--- src/rtl/game_pkg.sv ---
// Shared types and default keycodes for the penalty shootout controller.
package game_pkg;

  typedef enum logic [2:0] {
    MENU   = 3'd0,
    AIM    = 3'd1,
    SHOOT  = 3'd2,
    RESULT = 3'd3,
    OVER   = 3'd4
  } state_t;

  localparam logic [7:0] KEY_START_DEF = 8'h28;
  localparam logic [7:0] KEY_EXIT_DEF  = 8'h29;
  localparam logic [7:0] KEY_SHOOT_DEF = 8'h2C;

endpackage

--- src/rtl/key_edge_detect.sv ---
// Turns one keycode held in any slot into a single-cycle press event.
module key_edge_detect
  import game_pkg::*;
#(
  parameter int         NUM_SLOTS = 8,
  parameter logic [7:0] KEY       = KEY_START_DEF
) (
  input  logic                   clk,
  input  logic                   reset,
  input  logic [8*NUM_SLOTS-1:0] keycodes,
  output logic                   held,
  output logic                   press
);

  logic [NUM_SLOTS-1:0] hit;
  logic                 prev;

  for (genvar i = 0; i < NUM_SLOTS; i++) begin : g_slot
    assign hit[i] = (keycodes[8*i +: 8] == KEY);
  end

  // History tracks the live key during reset, so a key held across release
  // looks already-seen and cannot fire.
  always_ff @(posedge clk) begin
    if (reset) begin
      held <= |hit;
      prev <= |hit;
    end else begin
      held <= |hit;
      prev <= held;
    end
  end

  assign press = held & ~prev;

endmodule

--- src/rtl/penalty_game_fsm.sv ---
// Penalty shootout round sequencer: menu, aim, shoot, result, game over.
// Optional SUDDEN_DEATH_EN: a tie at the end of regulation keeps playing.
module penalty_game_fsm
  import game_pkg::*;
#(
  parameter int         NUM_SLOTS     = 8,
  parameter int         ROUNDS        = 5,
  parameter int         RESULT_FRAMES = 120,
  parameter int         AIM_TIMEOUT   = 600,
  parameter logic [7:0] KEY_START     = KEY_START_DEF,
  parameter logic [7:0] KEY_EXIT      = KEY_EXIT_DEF,
  parameter logic [7:0] KEY_SHOOT     = KEY_SHOOT_DEF
) (
  input  logic                          clk,
  input  logic                          reset,
  input  logic [8*NUM_SLOTS-1:0]        keycodes,
  input  logic                          frame_tick,
  input  logic                          shot_done,
  input  logic                          save_detect,
  output logic [2:0]                    state,
  output logic [$clog2(ROUNDS+1)-1:0]   round_idx,
  output logic [$clog2(ROUNDS+1)-1:0]   goals,
  output logic [$clog2(ROUNDS+1)-1:0]   saves,
  output logic                          shoot_pulse,
  output logic                          result_goal,
  output logic                          game_over
);

  localparam int CW   = $clog2(ROUNDS+1);
  localparam int TMAX = (AIM_TIMEOUT > RESULT_FRAMES) ? AIM_TIMEOUT : RESULT_FRAMES;
  localparam int TW   = $clog2(TMAX+1);
  localparam logic [TW-1:0] AIM_LAST = TW'(AIM_TIMEOUT-1);
  localparam logic [TW-1:0] RES_LAST = TW'(RESULT_FRAMES-1);

  function automatic logic [CW-1:0] sat_inc(input logic [CW-1:0] v);
    return (&v) ? v : v + 1'b1;
  endfunction

  logic [2:0] unused_held;
  logic       start_press, exit_press, shot_press;

  key_edge_detect #(.NUM_SLOTS(NUM_SLOTS), .KEY(KEY_START)) u_start (
    .clk(clk), .reset(reset), .keycodes(keycodes), .held(unused_held[0]), .press(start_press));
  key_edge_detect #(.NUM_SLOTS(NUM_SLOTS), .KEY(KEY_EXIT)) u_exit (
    .clk(clk), .reset(reset), .keycodes(keycodes), .held(unused_held[1]), .press(exit_press));
  key_edge_detect #(.NUM_SLOTS(NUM_SLOTS), .KEY(KEY_SHOOT)) u_shoot (
    .clk(clk), .reset(reset), .keycodes(keycodes), .held(unused_held[2]), .press(shot_press));

  state_t          st, st_nx;
  logic [TW-1:0]   tmr, tmr_nx;
  logic [CW-1:0]   rnd, rnd_nx, gl, gl_nx, sv, sv_nx, rnd_inc;
  logic            sticky, sticky_nx, rg, rg_nx, play_done;

  always_ff @(posedge clk) begin
    if (reset) begin
      st     <= MENU;
      tmr    <= '0;
      rnd    <= '0;
      gl     <= '0;
      sv     <= '0;
      sticky <= 1'b0;
      rg     <= 1'b0;
    end else begin
      st     <= st_nx;
      tmr    <= tmr_nx;
      rnd    <= rnd_nx;
      gl     <= gl_nx;
      sv     <= sv_nx;
      sticky <= sticky_nx;
      rg     <= rg_nx;
    end
  end

  assign rnd_inc = sat_inc(rnd);
`ifdef SUDDEN_DEATH_EN
  assign play_done = (rnd_inc >= CW'(ROUNDS)) && (gl != sv);
`else
  assign play_done = (rnd_inc == CW'(ROUNDS));
`endif

  always_comb begin
    st_nx       = st;
    tmr_nx      = (frame_tick && !(&tmr)) ? tmr + 1'b1 : tmr;
    rnd_nx      = rnd;
    gl_nx       = gl;
    sv_nx       = sv;
    sticky_nx   = sticky;
    rg_nx       = rg;
    shoot_pulse = 1'b0;
    if (exit_press && st != MENU) begin
      st_nx = MENU;
    end else begin
      case (st)
        MENU: if (start_press) begin
          st_nx     = AIM;
          rnd_nx    = '0;
          gl_nx     = '0;
          sv_nx     = '0;
          sticky_nx = 1'b0;
        end
        AIM: if (shot_press || (frame_tick && tmr == AIM_LAST)) begin
          st_nx       = SHOOT;
          shoot_pulse = 1'b1;
        end
        SHOOT: begin
          if (save_detect) sticky_nx = 1'b1;
          if (shot_done) begin
            st_nx = RESULT;
            if (save_detect || sticky) begin
              rg_nx = 1'b0;
              sv_nx = sat_inc(sv);
            end else begin
              rg_nx = 1'b1;
              gl_nx = sat_inc(gl);
            end
          end
        end
        RESULT: if (frame_tick && tmr == RES_LAST) begin
          rnd_nx    = rnd_inc;
          sticky_nx = 1'b0;
          st_nx     = play_done ? OVER : AIM;
        end
        OVER: if (start_press) st_nx = MENU;
        default: st_nx = MENU;
      endcase
    end
    // Every phase timer restarts from zero on state entry.
    if (st_nx != st) tmr_nx = '0;
  end

  assign state       = st;
  assign round_idx   = rnd;
  assign goals       = gl;
  assign saves       = sv;
  assign result_goal = rg;
  assign game_over   = (st == OVER);

endmodule

--- config.mk ---
export PLATFORM = ihp-sg13g2
export DESIGN_NAME = penalty_game_fsm
export DESIGN_NICKNAME = d
export VERILOG_FILES = /design/src/rtl/game_pkg.sv /design/src/rtl/key_edge_detect.sv /design/src/rtl/penalty_game_fsm.sv
export SDC_FILE = /design/constraint.sdc
export NUM_CORES = 1
export LEC_CHECK = 0
export BUFFER_PORTS_ARGS = -buffer_cell sg13g2_buf_1
export CELL_PAD_IN_SITES_DETAIL_PLACEMENT = 0
export CELL_PAD_IN_SITES_GLOBAL_PLACEMENT = 1
export CORE_ASPECT_RATIO = 0.75
export CORE_MARGIN = 20
export CORE_UTILIZATION = 39
export CTS_CLUSTER_DIAMETER = 120
export DETAILED_ROUTE_END_ITERATION = 7
export PLACE_DENSITY = 0.91
export SLEW_MARGIN = 20
export SYNTH_ARGS = -nofsm -noshare
export SYNTH_HDL_FRONTEND = slang
export SYNTH_SLANG_ARGS = --single-unit
export TNS_END_PERCENT = 50
--- constraint.sdc ---
create_clock -name clk -period 1.35 [get_ports clk]
set_input_delay 0.0675 -clock clk [delete_from_list [all_inputs] [get_ports clk]]
set_output_delay 0.0675 -clock clk [all_outputs]
set_load 0.05 [all_outputs]
==> run_results.csv, run 1 <==
group,metric,value,unit
status,outcome,"complete, no violations",
global_routing,grt_max_degree,9,
detailed_routing,first_iter_violations,112,
yosys,yosys_register_bits,30,
detailed_routing,drc_errors,0,
setup_path,rrSetupSlack,0.06,ns
worst_hold_path,hold_end,"round_idx[0]",
placed_design,port_buffers,83,
clock_network,clock-sinks,30,
yosys,synth-simple-area-share,0.439,
clock_network,cts_made_buffers,9,
clock_network,clk_latency,0.22,ns
die,die_y,126,um
yosys,synth_comb_area_leader,"simple AND/OR/NAND/NOR gates",
layout,n_fill_cell,570,
yosys,synth.largest_area_cell,"dfrbpq_1",
worst_hold_path,holdPathStages,2,
yosys,synth_ff_type,"dfrbpq_1",
setup_path,worst_setup_path_end_kind,"register",
die,core,9540,um2
timing,hold_violations,0,
placed_design,gp_congestion,0.622,
die,row_count,22,
setup_path,slowest_stage,"dfrbpq_1",
timing,setup_viol,0,
setup_path,cpPeakStageDelay,0.21,ns
detailed_routing,vias,2375,
yosys,synthMuxAreaShare,0.0281,
yosys,netlist_area,3880,um2
die,die_area,19600,um2
yosys,synth_compound_area_frac,0.106,
timing,worstMarginPinSlew,0.276,ns
detailed_routing,totalWireLength,8960,um
die,die_x,155,um
die,initial_core_util,0.406,
setup_path,cp.buffers_inverters,2,
timing,rsz0062_at_grt,"false",
yosys,ys_top_cells_by_area,"dfrbpq_1 38%, nor2b_1 6.6%, nand4_1 6.2%",
power,leakagePower,304,nW
worst_hold_path,hp-start,"reset",
yosys,synthDistinctLibCells,28,
detailed_routing,via_per_inst,5.63,
detailed_routing,ant_nets,0,
timing,drv_fanout,0,
worst_hold_path,hold_path_class,"in2reg",
yosys,synth_xor_area_frac,0,
setup_path,cp-start-kind,"register",
power,powerDensity,372,nW/um2
setup_path,worstPathCellList,"nand4_1 -> buf_2 -> nor4_2 -> buf_1 -> nand3_1 -> nand2_1 -> nor4_1",
job,maxCapViolations,0,
die,num_tap_cells,0,
placed_design,dp_hpwl,7720,um
yosys,synth_cells,288,
global_routing,gr-total-overflow,0,
layout,synthToLayoutAreaGrowth,27.2,%
clock_network,postCtsHoldBufs,0,
setup_path,r2r_cells,7,
setup_path,critPathArrivalTime,1.39,ns
power,p_total,1.84,mW
layout,layout-drive-gt1-share,0.0403,
global_routing,grt_pass1_wl,14200,um
timing,fin_crit_sh,0.955,
timing,slew_headroom,0.890,
clock_network,clkTransAtPathRegs,0.04,ns
timing,tns,0,ns
timing,drv_slew,0,
yosys,postSynthAreaPerCell,13.5,um2
power,ir_drop,5.57,mV
global_routing,grt_usage,0.0645,
layout,nets,491,
clock_network,cts_root_buffer,"buf_4",
clock_network,clock_path_buffers,2,
die,io_pins,84,
clock_network,cts_tree,"done",
setup_path,worst-path-stages,7,
setup_path,regToRegStartpoint,"tmr[0]",
placed_design,pre_cts_slack,0.0728,ns
setup_path,required,1.45,ns
timing,setup_ws,0.0613,ns
clock_network,cts_max_level,3,
layout,diodes,0,
timing,max_freq,776,MHz
timing,fin_worst_skew,0.00413,ns
setup_path,path_max_fanout,5,
setup_path,r2r_end,"tmr[6]",
setup_path,worst-setup-path-type,"reg2reg",
timing,timing.hold.ws,0.0829,ns
yosys,ys_seq_area_frac,0.379,
global_routing,antenna_found_initial,0,
setup_path,worst_path_dominant_cell_family,"simple AND/OR/NAND/NOR gates",
detailed_routing,wl_per_cell,21.2,um
yosys,ys_warn_count,1,
yosys,yosys.area.top_type_share,0.379,
timing,post-route-min-period,1.29,ns
detailed_routing,firstDrtPassIters,4,
global_routing,first_global_vias,2422,
## stage by stage
| stage | cell area [um2] | util | instances |
|---|---|---|---|
| 3_3_place_gp | 4750 | 0.498 | 408 |
| 2_1_floorplan | 4090 | - | 317 |
| 3_5_place_dp | 4750 | 0.498 | 408 |
| 4_1_cts | 4910 | 0.515 | 420 |
| 5_1_grt | 4930 | 0.517 | 422 |
| 6_report | 4930 | 0.517 | 422 |
## sequential cells by signal, summed over array words and instances (netlist names)
signal        cells
tmr              10
goals             3
round_idx         3
saves             3
state             3
result_goal       1
sticky            1
u_exit.held       1
u_exit.prev       1
u_shoot.held      1
u_shoot.prev      1
u_start.held      1
u_start.prev      1
## final cells by class
class	instances	area [um2]	area share
multi-input cells	230	2240	0.454
inverters	20	111	0.0224
flip-flops and latches	30	1470	0.298
tie cells	30	218	0.0441
clock buffers	9	131	0.0265
clock inverters	2	10.9	0.00221
repair buffers	101	753	0.153
## placed cells by master, fill, tap and decap left out, types with 2 or more instances in the layout
| cell | Yosys | routed |
|---|---|---|
| a21o_1 | 4 | 4 |
| a21oi_1 | 9 | 9 |
| a221oi_1 | 4 | 4 |
| a22oi_1 | 3 | 3 |
| and2_1 | 6 | 6 |
| and3_1 | 5 | 5 |
| buf_1 | 3 | 98 |
| buf_2 | 2 | 2 |
| buf_4 | 2 | 9 |
| dfrbpq_1 | 30 | 30 |
| inv_1 | 20 | 21 |
| mux2_1 | 6 | 6 |
| nand2_1 | 23 | 23 |
| nand2b_1 | 9 | 9 |
| nand3_1 | 20 | 20 |
| nand3b_1 | 3 | 3 |
| nand4_1 | 22 | 22 |
| nor2_1 | 25 | 25 |
| nor2b_1 | 28 | 28 |
| nor3_1 | 19 | 18 |
| nor4_1 | 14 | 13 |
| nor4_2 | 1 | 2 |
| o21ai_1 | 19 | 19 |
| or2_1 | 6 | 6 |
| or4_1 | 2 | 2 |
| tiehi | 1 | 30 |
## cells in the mapped netlist (all sizes together), types with 2 or more instances
library cell / number
dfrbpq: 30
nor2b: 28
nor2: 25
nand2: 23
nand4: 22
inv: 20
nand3: 20
nor3: 19
o21ai: 19
nor4: 15
a21oi: 10
nand2b: 9
buf: 7
and2: 6
mux2: 6
or2: 6
and3: 5
a21o: 4
a221oi: 4
a22oi: 3
nand3b: 3
or4: 2
## power breakdown
part	switching (mW)	internal [mW]
clock	0.211	0.247
combinational	0.0822	0.0700
sequential	0.00588	1.22
## how the worst max path moves through the flow
stage	start	endpoint
2_1_floorplan	state[0]	tmr[1]
3_3_place_gp	tmr[1]	tmr[4]
3_5_place_dp	tmr[1]	tmr[8]
4_1_cts	tmr[0]	shoot_pulse
5_1_grt	tmr[7]	shoot_pulse
6_report	tmr[0]	tmr[6]
## kinds of logic (layout without fill, tap and decap cells)
logic type | after synthesis | in the layout
AND/OR/NAND/NOR | 184 | 184
AO/OA/AOI/OAI | 40 | 40
flip-flops | 30 | 30
buffers and inverters | 27 | 132
multiplexers | 6 | 6
other | 1 | 30
## layer usage
metal | track usage | wire length [um]
Metal2 | 0.148 | 4080
Metal5 | 0 | 0
Metal3 | 0.114 | 4660
Metal4 | 0 | 208
## repair_timing
item / in CTS / in global routing
pin swaps: 1 / 2
setup buffers: 1 / 2
setup endpoints to repair: 1 / 2
gates resized for setup: 1 / 2
cloned: 0 / 0
Note: power is estimated with default switching activity, not from simulation.
==> run 2, diff against run 1 <==
CORE_MARGIN = 18   (was 20)
CORE_UTILIZATION = 40   (was 39)
PLACE_DENSITY = 0.9   (was 0.91)
SYNTH_HIERARCHICAL = 1   (was default)
==> run 2 against run 1 <==
  * Combinational power up 85%
  * Setup slack better by 0.034 ns
  * First-iteration DRC count is 20% higher
  * Design area grew 9.7%
  * Clock power rose by 3%
  * Clock skew increased by 0.0046 ns
  * Cell count up 6.9%
  * Fmax grew 2.7%
  * Worst hold slack improved by 0.024 ns
  * Total power rose by 9.0%
  * Routed wire length rose by 14%
  * Critical path type unchanged
  * Largest power group unchanged
==> run_results.csv, run 2 <==
group,metric,value,unit
yosys,ys_seq_area_frac,0.336,
clock_network,cts_max_level,3,
die,row_count,23,
timing,fin_crit_sh,0.930,
setup_path,r2r_cells,7,
yosys,synth_ff_type,"dfrbpq_1",
job,maxCapViolations,0,
power,ir_drop,8.92,mV
setup_path,r2r_end,"round_idx[2]",
layout,diodes,0,
timing,slew_headroom,0.911,
worst_hold_path,hold_path_class,"in2reg",
power,leakagePower,333,nW
timing,drv_fanout,0,
detailed_routing,first_iter_violations,134,
timing,tns,0,ns
detailed_routing,totalWireLength,10200,um
power,swShare,0.204,
placed_design,port_buffers,83,
detailed_routing,via_per_inst,5.85,
setup_path,startpoint,"tmr[2]",
clock_network,cts_made_buffers,9,
yosys,synth_common_cells,"30 x dfrbpq_1, 28 x nor2_1, 27 x nand4_1",
layout,nets,520,
die,num_tap_cells,0,
timing,worstMarginPinSlew,0.223,ns
global_routing,grt_usage,0.0719,
layout,synthToLayoutAreaGrowth,23.7,%
yosys,ys_warn_count,6,
die,io_pins,84,
die,die_area,19800,um2
setup_path,regToRegStartpoint,"tmr[2]",
layout,final_cell_mix,"101 x buf_1, 30 x tiehi, 28 x nor2_1, 28 x dfrbpq_1, 27 x nand4_1",
layout,largest_reg_flops,10,
power,clkPwrFrac,0.238,
timing,hold_violations,0,
setup_path,critical_path.endpoint,"round_idx[2]",
clock_network,clock-sinks,30,
clock_network,clkTransAtPathRegs,0.04,ns
detailed_routing,vias,2639,
yosys,yosys.cell_count.top_type,"dfrbpq_1",
die,die_x,157,um
yosys,yosys.area.top_type_share,0.336,
clock_network,postCtsHoldBufs,0,
setup_path,cp-start-kind,"register",
detailed_routing,drc_errors,0,
setup_path,worst-setup-path-type,"reg2reg",
timing,drv_slew,0,
layout,regMostFlops,"tmr",
layout,utilization,0.517,
yosys,netlist_area,4370,um2
placed_design,dp_hpwl,8590,um
yosys,postSynthAreaPerCell,14.0,um2
clock_network,cts_root_buffer,"buf_4",
timing,setup_viol,0,
layout,layout_commonest_cell,"buf_1",
die,die_y,127,um
status,outcome,"complete, no violations",
global_routing,first_global_vias,2836,
setup_path,required,1.45,ns
setup_path,worst_setup_path_end_kind,"register",
timing,post-route-min-period,1.26,ns
timing,rsz0062_at_grt,"false",
global_routing,gr-total-overflow,0,
yosys,ys_top_cells_by_area,"dfrbpq_1 34%, nand4_1 6.7%, nor4_2 6.0%",
detailed_routing,ant_nets,0,
setup_path,path_max_fanout,5,
setup_path,critPathArrivalTime,1.36,ns
power,seqPwrFrac,0.622,
timing,max_freq,797,MHz
power,powerDensity,370,nW/um2
detailed_routing,firstDrtPassIters,4,
timing,timing.hold.ws,0.107,ns
yosys,synth.largest_area_cell,"dfrbpq_1",
yosys,synth_cells,313,
layout,layout-drive-gt1-share,0.0776,
yosys,yosys_register_bits,30,
clock_network,cts_tree,"done",
power,intPower,1.59,mW
power,pwr-share-comb,0.140,
timing,fin_worst_skew,0.00874,ns
global_routing,grt_max_degree,9,
clock_network,clk_latency,0.23,ns
die,core,10500,um2
global_routing,antenna_found_initial,0,
power,p_sw,0.408,mW
layout,n_fill_cell,634,
clock_network,clock_path_buffers,2,
yosys,synthDistinctLibCells,30,
detailed_routing,wl_per_cell,22.7,um
placed_design,gp_congestion,0.610,
die,initial_core_util,0.418,
setup_path,rrSetupSlack,0.09,ns
global_routing,grt_pass1_wl,16300,um
[run 2: kinds of logic after synthesis]
kind of cell              count (synthesis)  share of synthesized area
DFF                                      30                      0.336
xor gates and xnor gates                  2                    0.00664
other                                     4                    0.00664
and+or+nand+nor                         196                      0.463
muxes                                     7                     0.0290
buffers and inverters                    28                     0.0548
AOI/OAI and AO/OA                        46                      0.104
[run 2: final cells by class]
cell class / instances / area, um2 / share of cell area
multi-input combinational: 251 / 2640 / 0.488
sequential: 30 / 1470 / 0.272
timing repair buffer: 109 / 827 / 0.153
tie: 30 / 218 / 0.0402
clock buffer: 9 / 131 / 0.0241
inverter: 20 / 109 / 0.0201
clock inverter: 2 / 10.9 / 0.00201
[run 2: how the worst min path moves through the flow]
stage,slack (ns),endpoint,cells after the start,startpoint
global placement,0.29,saves[2],2,saves[2]
finish,0.11,tmr[0],3,frame_tick
detailed placement,0.30,result_goal,2,result_goal
CTS,0.09,tmr[0],3,frame_tick
global route,0.11,tmr[1],3,frame_tick
floorplan,0.12,goals[0],1,reset
[run 2: worst max-delay path, stage by stage, from the launching register on]
cell and delay, ns:
dfrbpq_1 0.22, nand3_1 0.12, nor4_2 0.13, buf_2 0.13, buf_1 0.12, nand4_1 0.13, o21ai_1 0.11, a21o_1 0.16
[run 2: stage by stage]
| stage | setup WS [ns] | instances | area (um2) | power, mW |
|---|---|---|---|---|
| floorplan | 0.138 | 339 | 4560 | 1.41 |
| global placement | 0.0716 | 436 | 5220 | 1.52 |
| detailed placement | 0.0333 | 436 | 5220 | 1.53 |
| CTS | 0.0104 | 450 | 5380 | 2.00 |
| global route | 0.00158 | 451 | 5410 | 2.09 |
| finish | 0.0950 | 451 | 5410 | 2.00 |
[run 2: metal layers]
layer	vias to the layer above	routed length, um	part of all wire	track usage
Metal1	1425	-	-	-
Metal2	1184	4580	0.45	0.149
Metal3	28	5500	0.54	0.139
Metal4	2	112	0.011	0
Metal5	-	32	0.0031	0
[run 2: timing repair]
item | CTS | global route
resized for setup | 0 | 8
setup endpoints to repair | 1 | 12
pin swaps | 1 | 1
setup buffers | 3 | 1
[run 2: power by group through the flow]
| stage | Sequential, mW | Clock (mW) | Combinational (mW) |
|---|---|---|---|
| 2_1_floorplan | 1.26 | 0 | 0.146 |
| 3_3_place_gp | 1.26 | 0 | 0.268 |
| 3_5_place_dp | 1.26 | 0 | 0.273 |
| 4_1_cts | 1.24 | 0.488 | 0.274 |
| 5_1_grt | 1.24 | 0.534 | 0.310 |
| 6_report | 1.24 | 0.475 | 0.281 |
==> run 3, diff against run 2 <==
BUFFER_PORTS_ARGS = default   (was -buffer_cell sg13g2_buf_1)
DONT_BUFFER_PORTS = 1   (was default)
PLACE_DENSITY = 0.78   (was 0.9)
==> run 3 against run 2 <==
  * Total power down 4.2%
  * Clock power fell by 3%
  * Design area shrank 8.0%
  * Cell count fell by 15%
  * Count of clock-buffer cells in the layout did not move
  * Global-route usage decreased by 0.25 points
  * First-iteration DRC count is 8.2% lower
  * Die area unchanged
  * Largest cell class unchanged
  * Highest routed layer is now Metal4
==> run_results.csv, run 3 (same netlist as run 2, synthesis figures left out) <==
group,metric,value,unit
die,die_area,19800,um2
job,maxCapViolations,0,
timing,setup_viol,0,
detailed_routing,top_layer,"Metal4",
setup_path,worstPathCellList,"nand3_1 -> nor4_2 -> buf_1 -> nand3_1 -> nand2_1 -> buf_4",
layout,layout_commonest_cell,"buf_1",
global_routing,gr-total-overflow,0,
placed_design,port_buffers,0,
detailed_routing,drc_errors,0,
layout,diodes,0,
die,row_count,23,
setup_path,cpPeakStageDelay,0.22,ns
global_routing,antenna_found_initial,0,
layout,synthToLayoutAreaGrowth,13.9,%
timing,rsz0062_at_grt,"true",
global_routing,grt_max_degree,9,
timing,drv_fanout,0,
clock_network,clkTransAtPathRegs,0.04,ns
timing,post-route-min-period,1.24,ns
setup_path,cp-start-kind,"register",
clock_network,cts_made_buffers,9,
die,core,10500,um2
detailed_routing,totalWireLength,9850,um
setup_path,worst_setup_path_end_kind,"primary output",
setup_path,slowest_stage,"dfrbpq_1",
layout,largest_reg_flops,10,
die,initial_core_util,0.418,
detailed_routing,ant_nets,0,
timing,worstMarginPinSlew,0.316,ns
detailed_routing,first_iter_violations,123,
clock_network,cts_tree,"done",
clock_network,clock-sinks,30,
worst_hold_path,hold_path_class,"in2reg",
placed_design,gp_congestion,0.633,
timing,drv_slew,0,
detailed_routing,vias,2431,
clock_network,cts_root_buffer,"buf_4",
setup_path,required,1.28,ns
detailed_routing,wl_per_cell,25.6,um
placed_design,pre_cts_slack,0.00272,ns
layout,final_cell_mix,"34 x buf_1, 30 x tiehi, 28 x dfrbpq_1, 27 x nor2_1, 27 x nand4_1",
setup_path,worst-setup-path-type,"reg2out",
die,num_tap_cells,0,
setup_path,path_max_fanout,5,
detailed_routing,wl_metal4,143,um
clock_network,clock_path_buffers,2,
power,ir_drop,3.98,mV
detailed_routing,wl_metal2,4310,um
die,die_x,157,um
layout,nets,454,
timing,setup_ws,0.114,ns
detailed_routing,wl_metal3,5400,um
die,die_y,127,um
clock_network,clk_latency,0.22,ns
power,p_total,1.92,mW
placed_design,dp_hpwl,8120,um
placed_design,dp_cells,367,
die,io_pins,84,
power,leakagePower,357,nW
timing,slew_headroom,0.874,
detailed_routing,firstDrtPassIters,4,
layout,layout-drive-gt1-share,0.0935,
clock_network,cts_max_level,3,
timing,max_freq,809,MHz
status,outcome,"complete, no violations",
detailed_routing,via_per_inst,6.31,
global_routing,grt_usage,0.0693,
setup_path,worst_path_most_repeated_cell,"nand3_1",
timing,hold_violations,0,
layout,fin_cells,385,
timing,fin_crit_sh,0.916,
layout,regMostFlops,"tmr",
timing,fin_worst_skew,0.00763,ns
power,powerDensity,385,nW/um2
setup_path,critPathArrivalTime,1.17,ns
global_routing,first_global_vias,2500,
global_routing,grt_pass1_wl,15400,um
-- run 3: metrics by stage --
stage                     setup TNS, ns  utilization  cell area, um2  hold slack, ns
after floorplan                       0            -            4560           0.120
after global routing            -0.0409        0.475            4980        0.000751
after CTS                             0        0.468            4910         0.00945
after detailed placement              0        0.450            4720           0.127
after global placement                0        0.450            4720           0.126
final                                 0        0.475            4980          0.0206
-- run 3: routing by layer --
metal / vias up / track usage
Metal1: 1301 / -
Metal2: 1094 / 0.141
Metal3: 36 / 0.136
Metal4: 0 / 0
Metal5: - / 0
-- run 3: cell type report --
type                            count  area [um2]
Clock inverter                      2        10.9
Multi-Input combinational cell    251        2670
Sequential cell                    30        1470
Tie cell                           30         218
Timing Repair Buffer               43         372
Clock buffer                        9         131
Fill cell                         650        5490
Inverter                           20         109
-- run 3: timing repair --
item | in CTS | in global routing
setup endpoints to repair | 1 | 19
gates resized for setup | 0 | 9
hold buffers | 3 | 0
hold endpoints to repair | 8 | 0
pin swaps | 1 | 3
setup buffers | 0 | 4
-- run 3: final timing paths --
kind / startpoint / end / slack, ns / cells after the start
worst max register to register: u_exit/held / tmr[6] / 0.12 / 8
worst max-delay path: tmr[2] / shoot_pulse / 0.11 / 6
worst min register to register: u_shoot/held / u_shoot/prev / 0.31 / 1
worst min-delay path: frame_tick / tmr[0] / 0.02 / 2
-- run 3: power by group --
group / switching (mW) / internal (mW)
Combinational: 0.118 / 0.0873
Sequential: 0.0155 / 1.23
Clock: 0.215 / 0.247
-- run 3: worst max-delay path: cells and delay by family (launching register included) --
| kind | cells | cell delay [ns] |
|---|---|---|
| buf+inv | 2 | 0.25 |
| simple gates | 4 | 0.48 |
| flops | 1 | 0.22 |
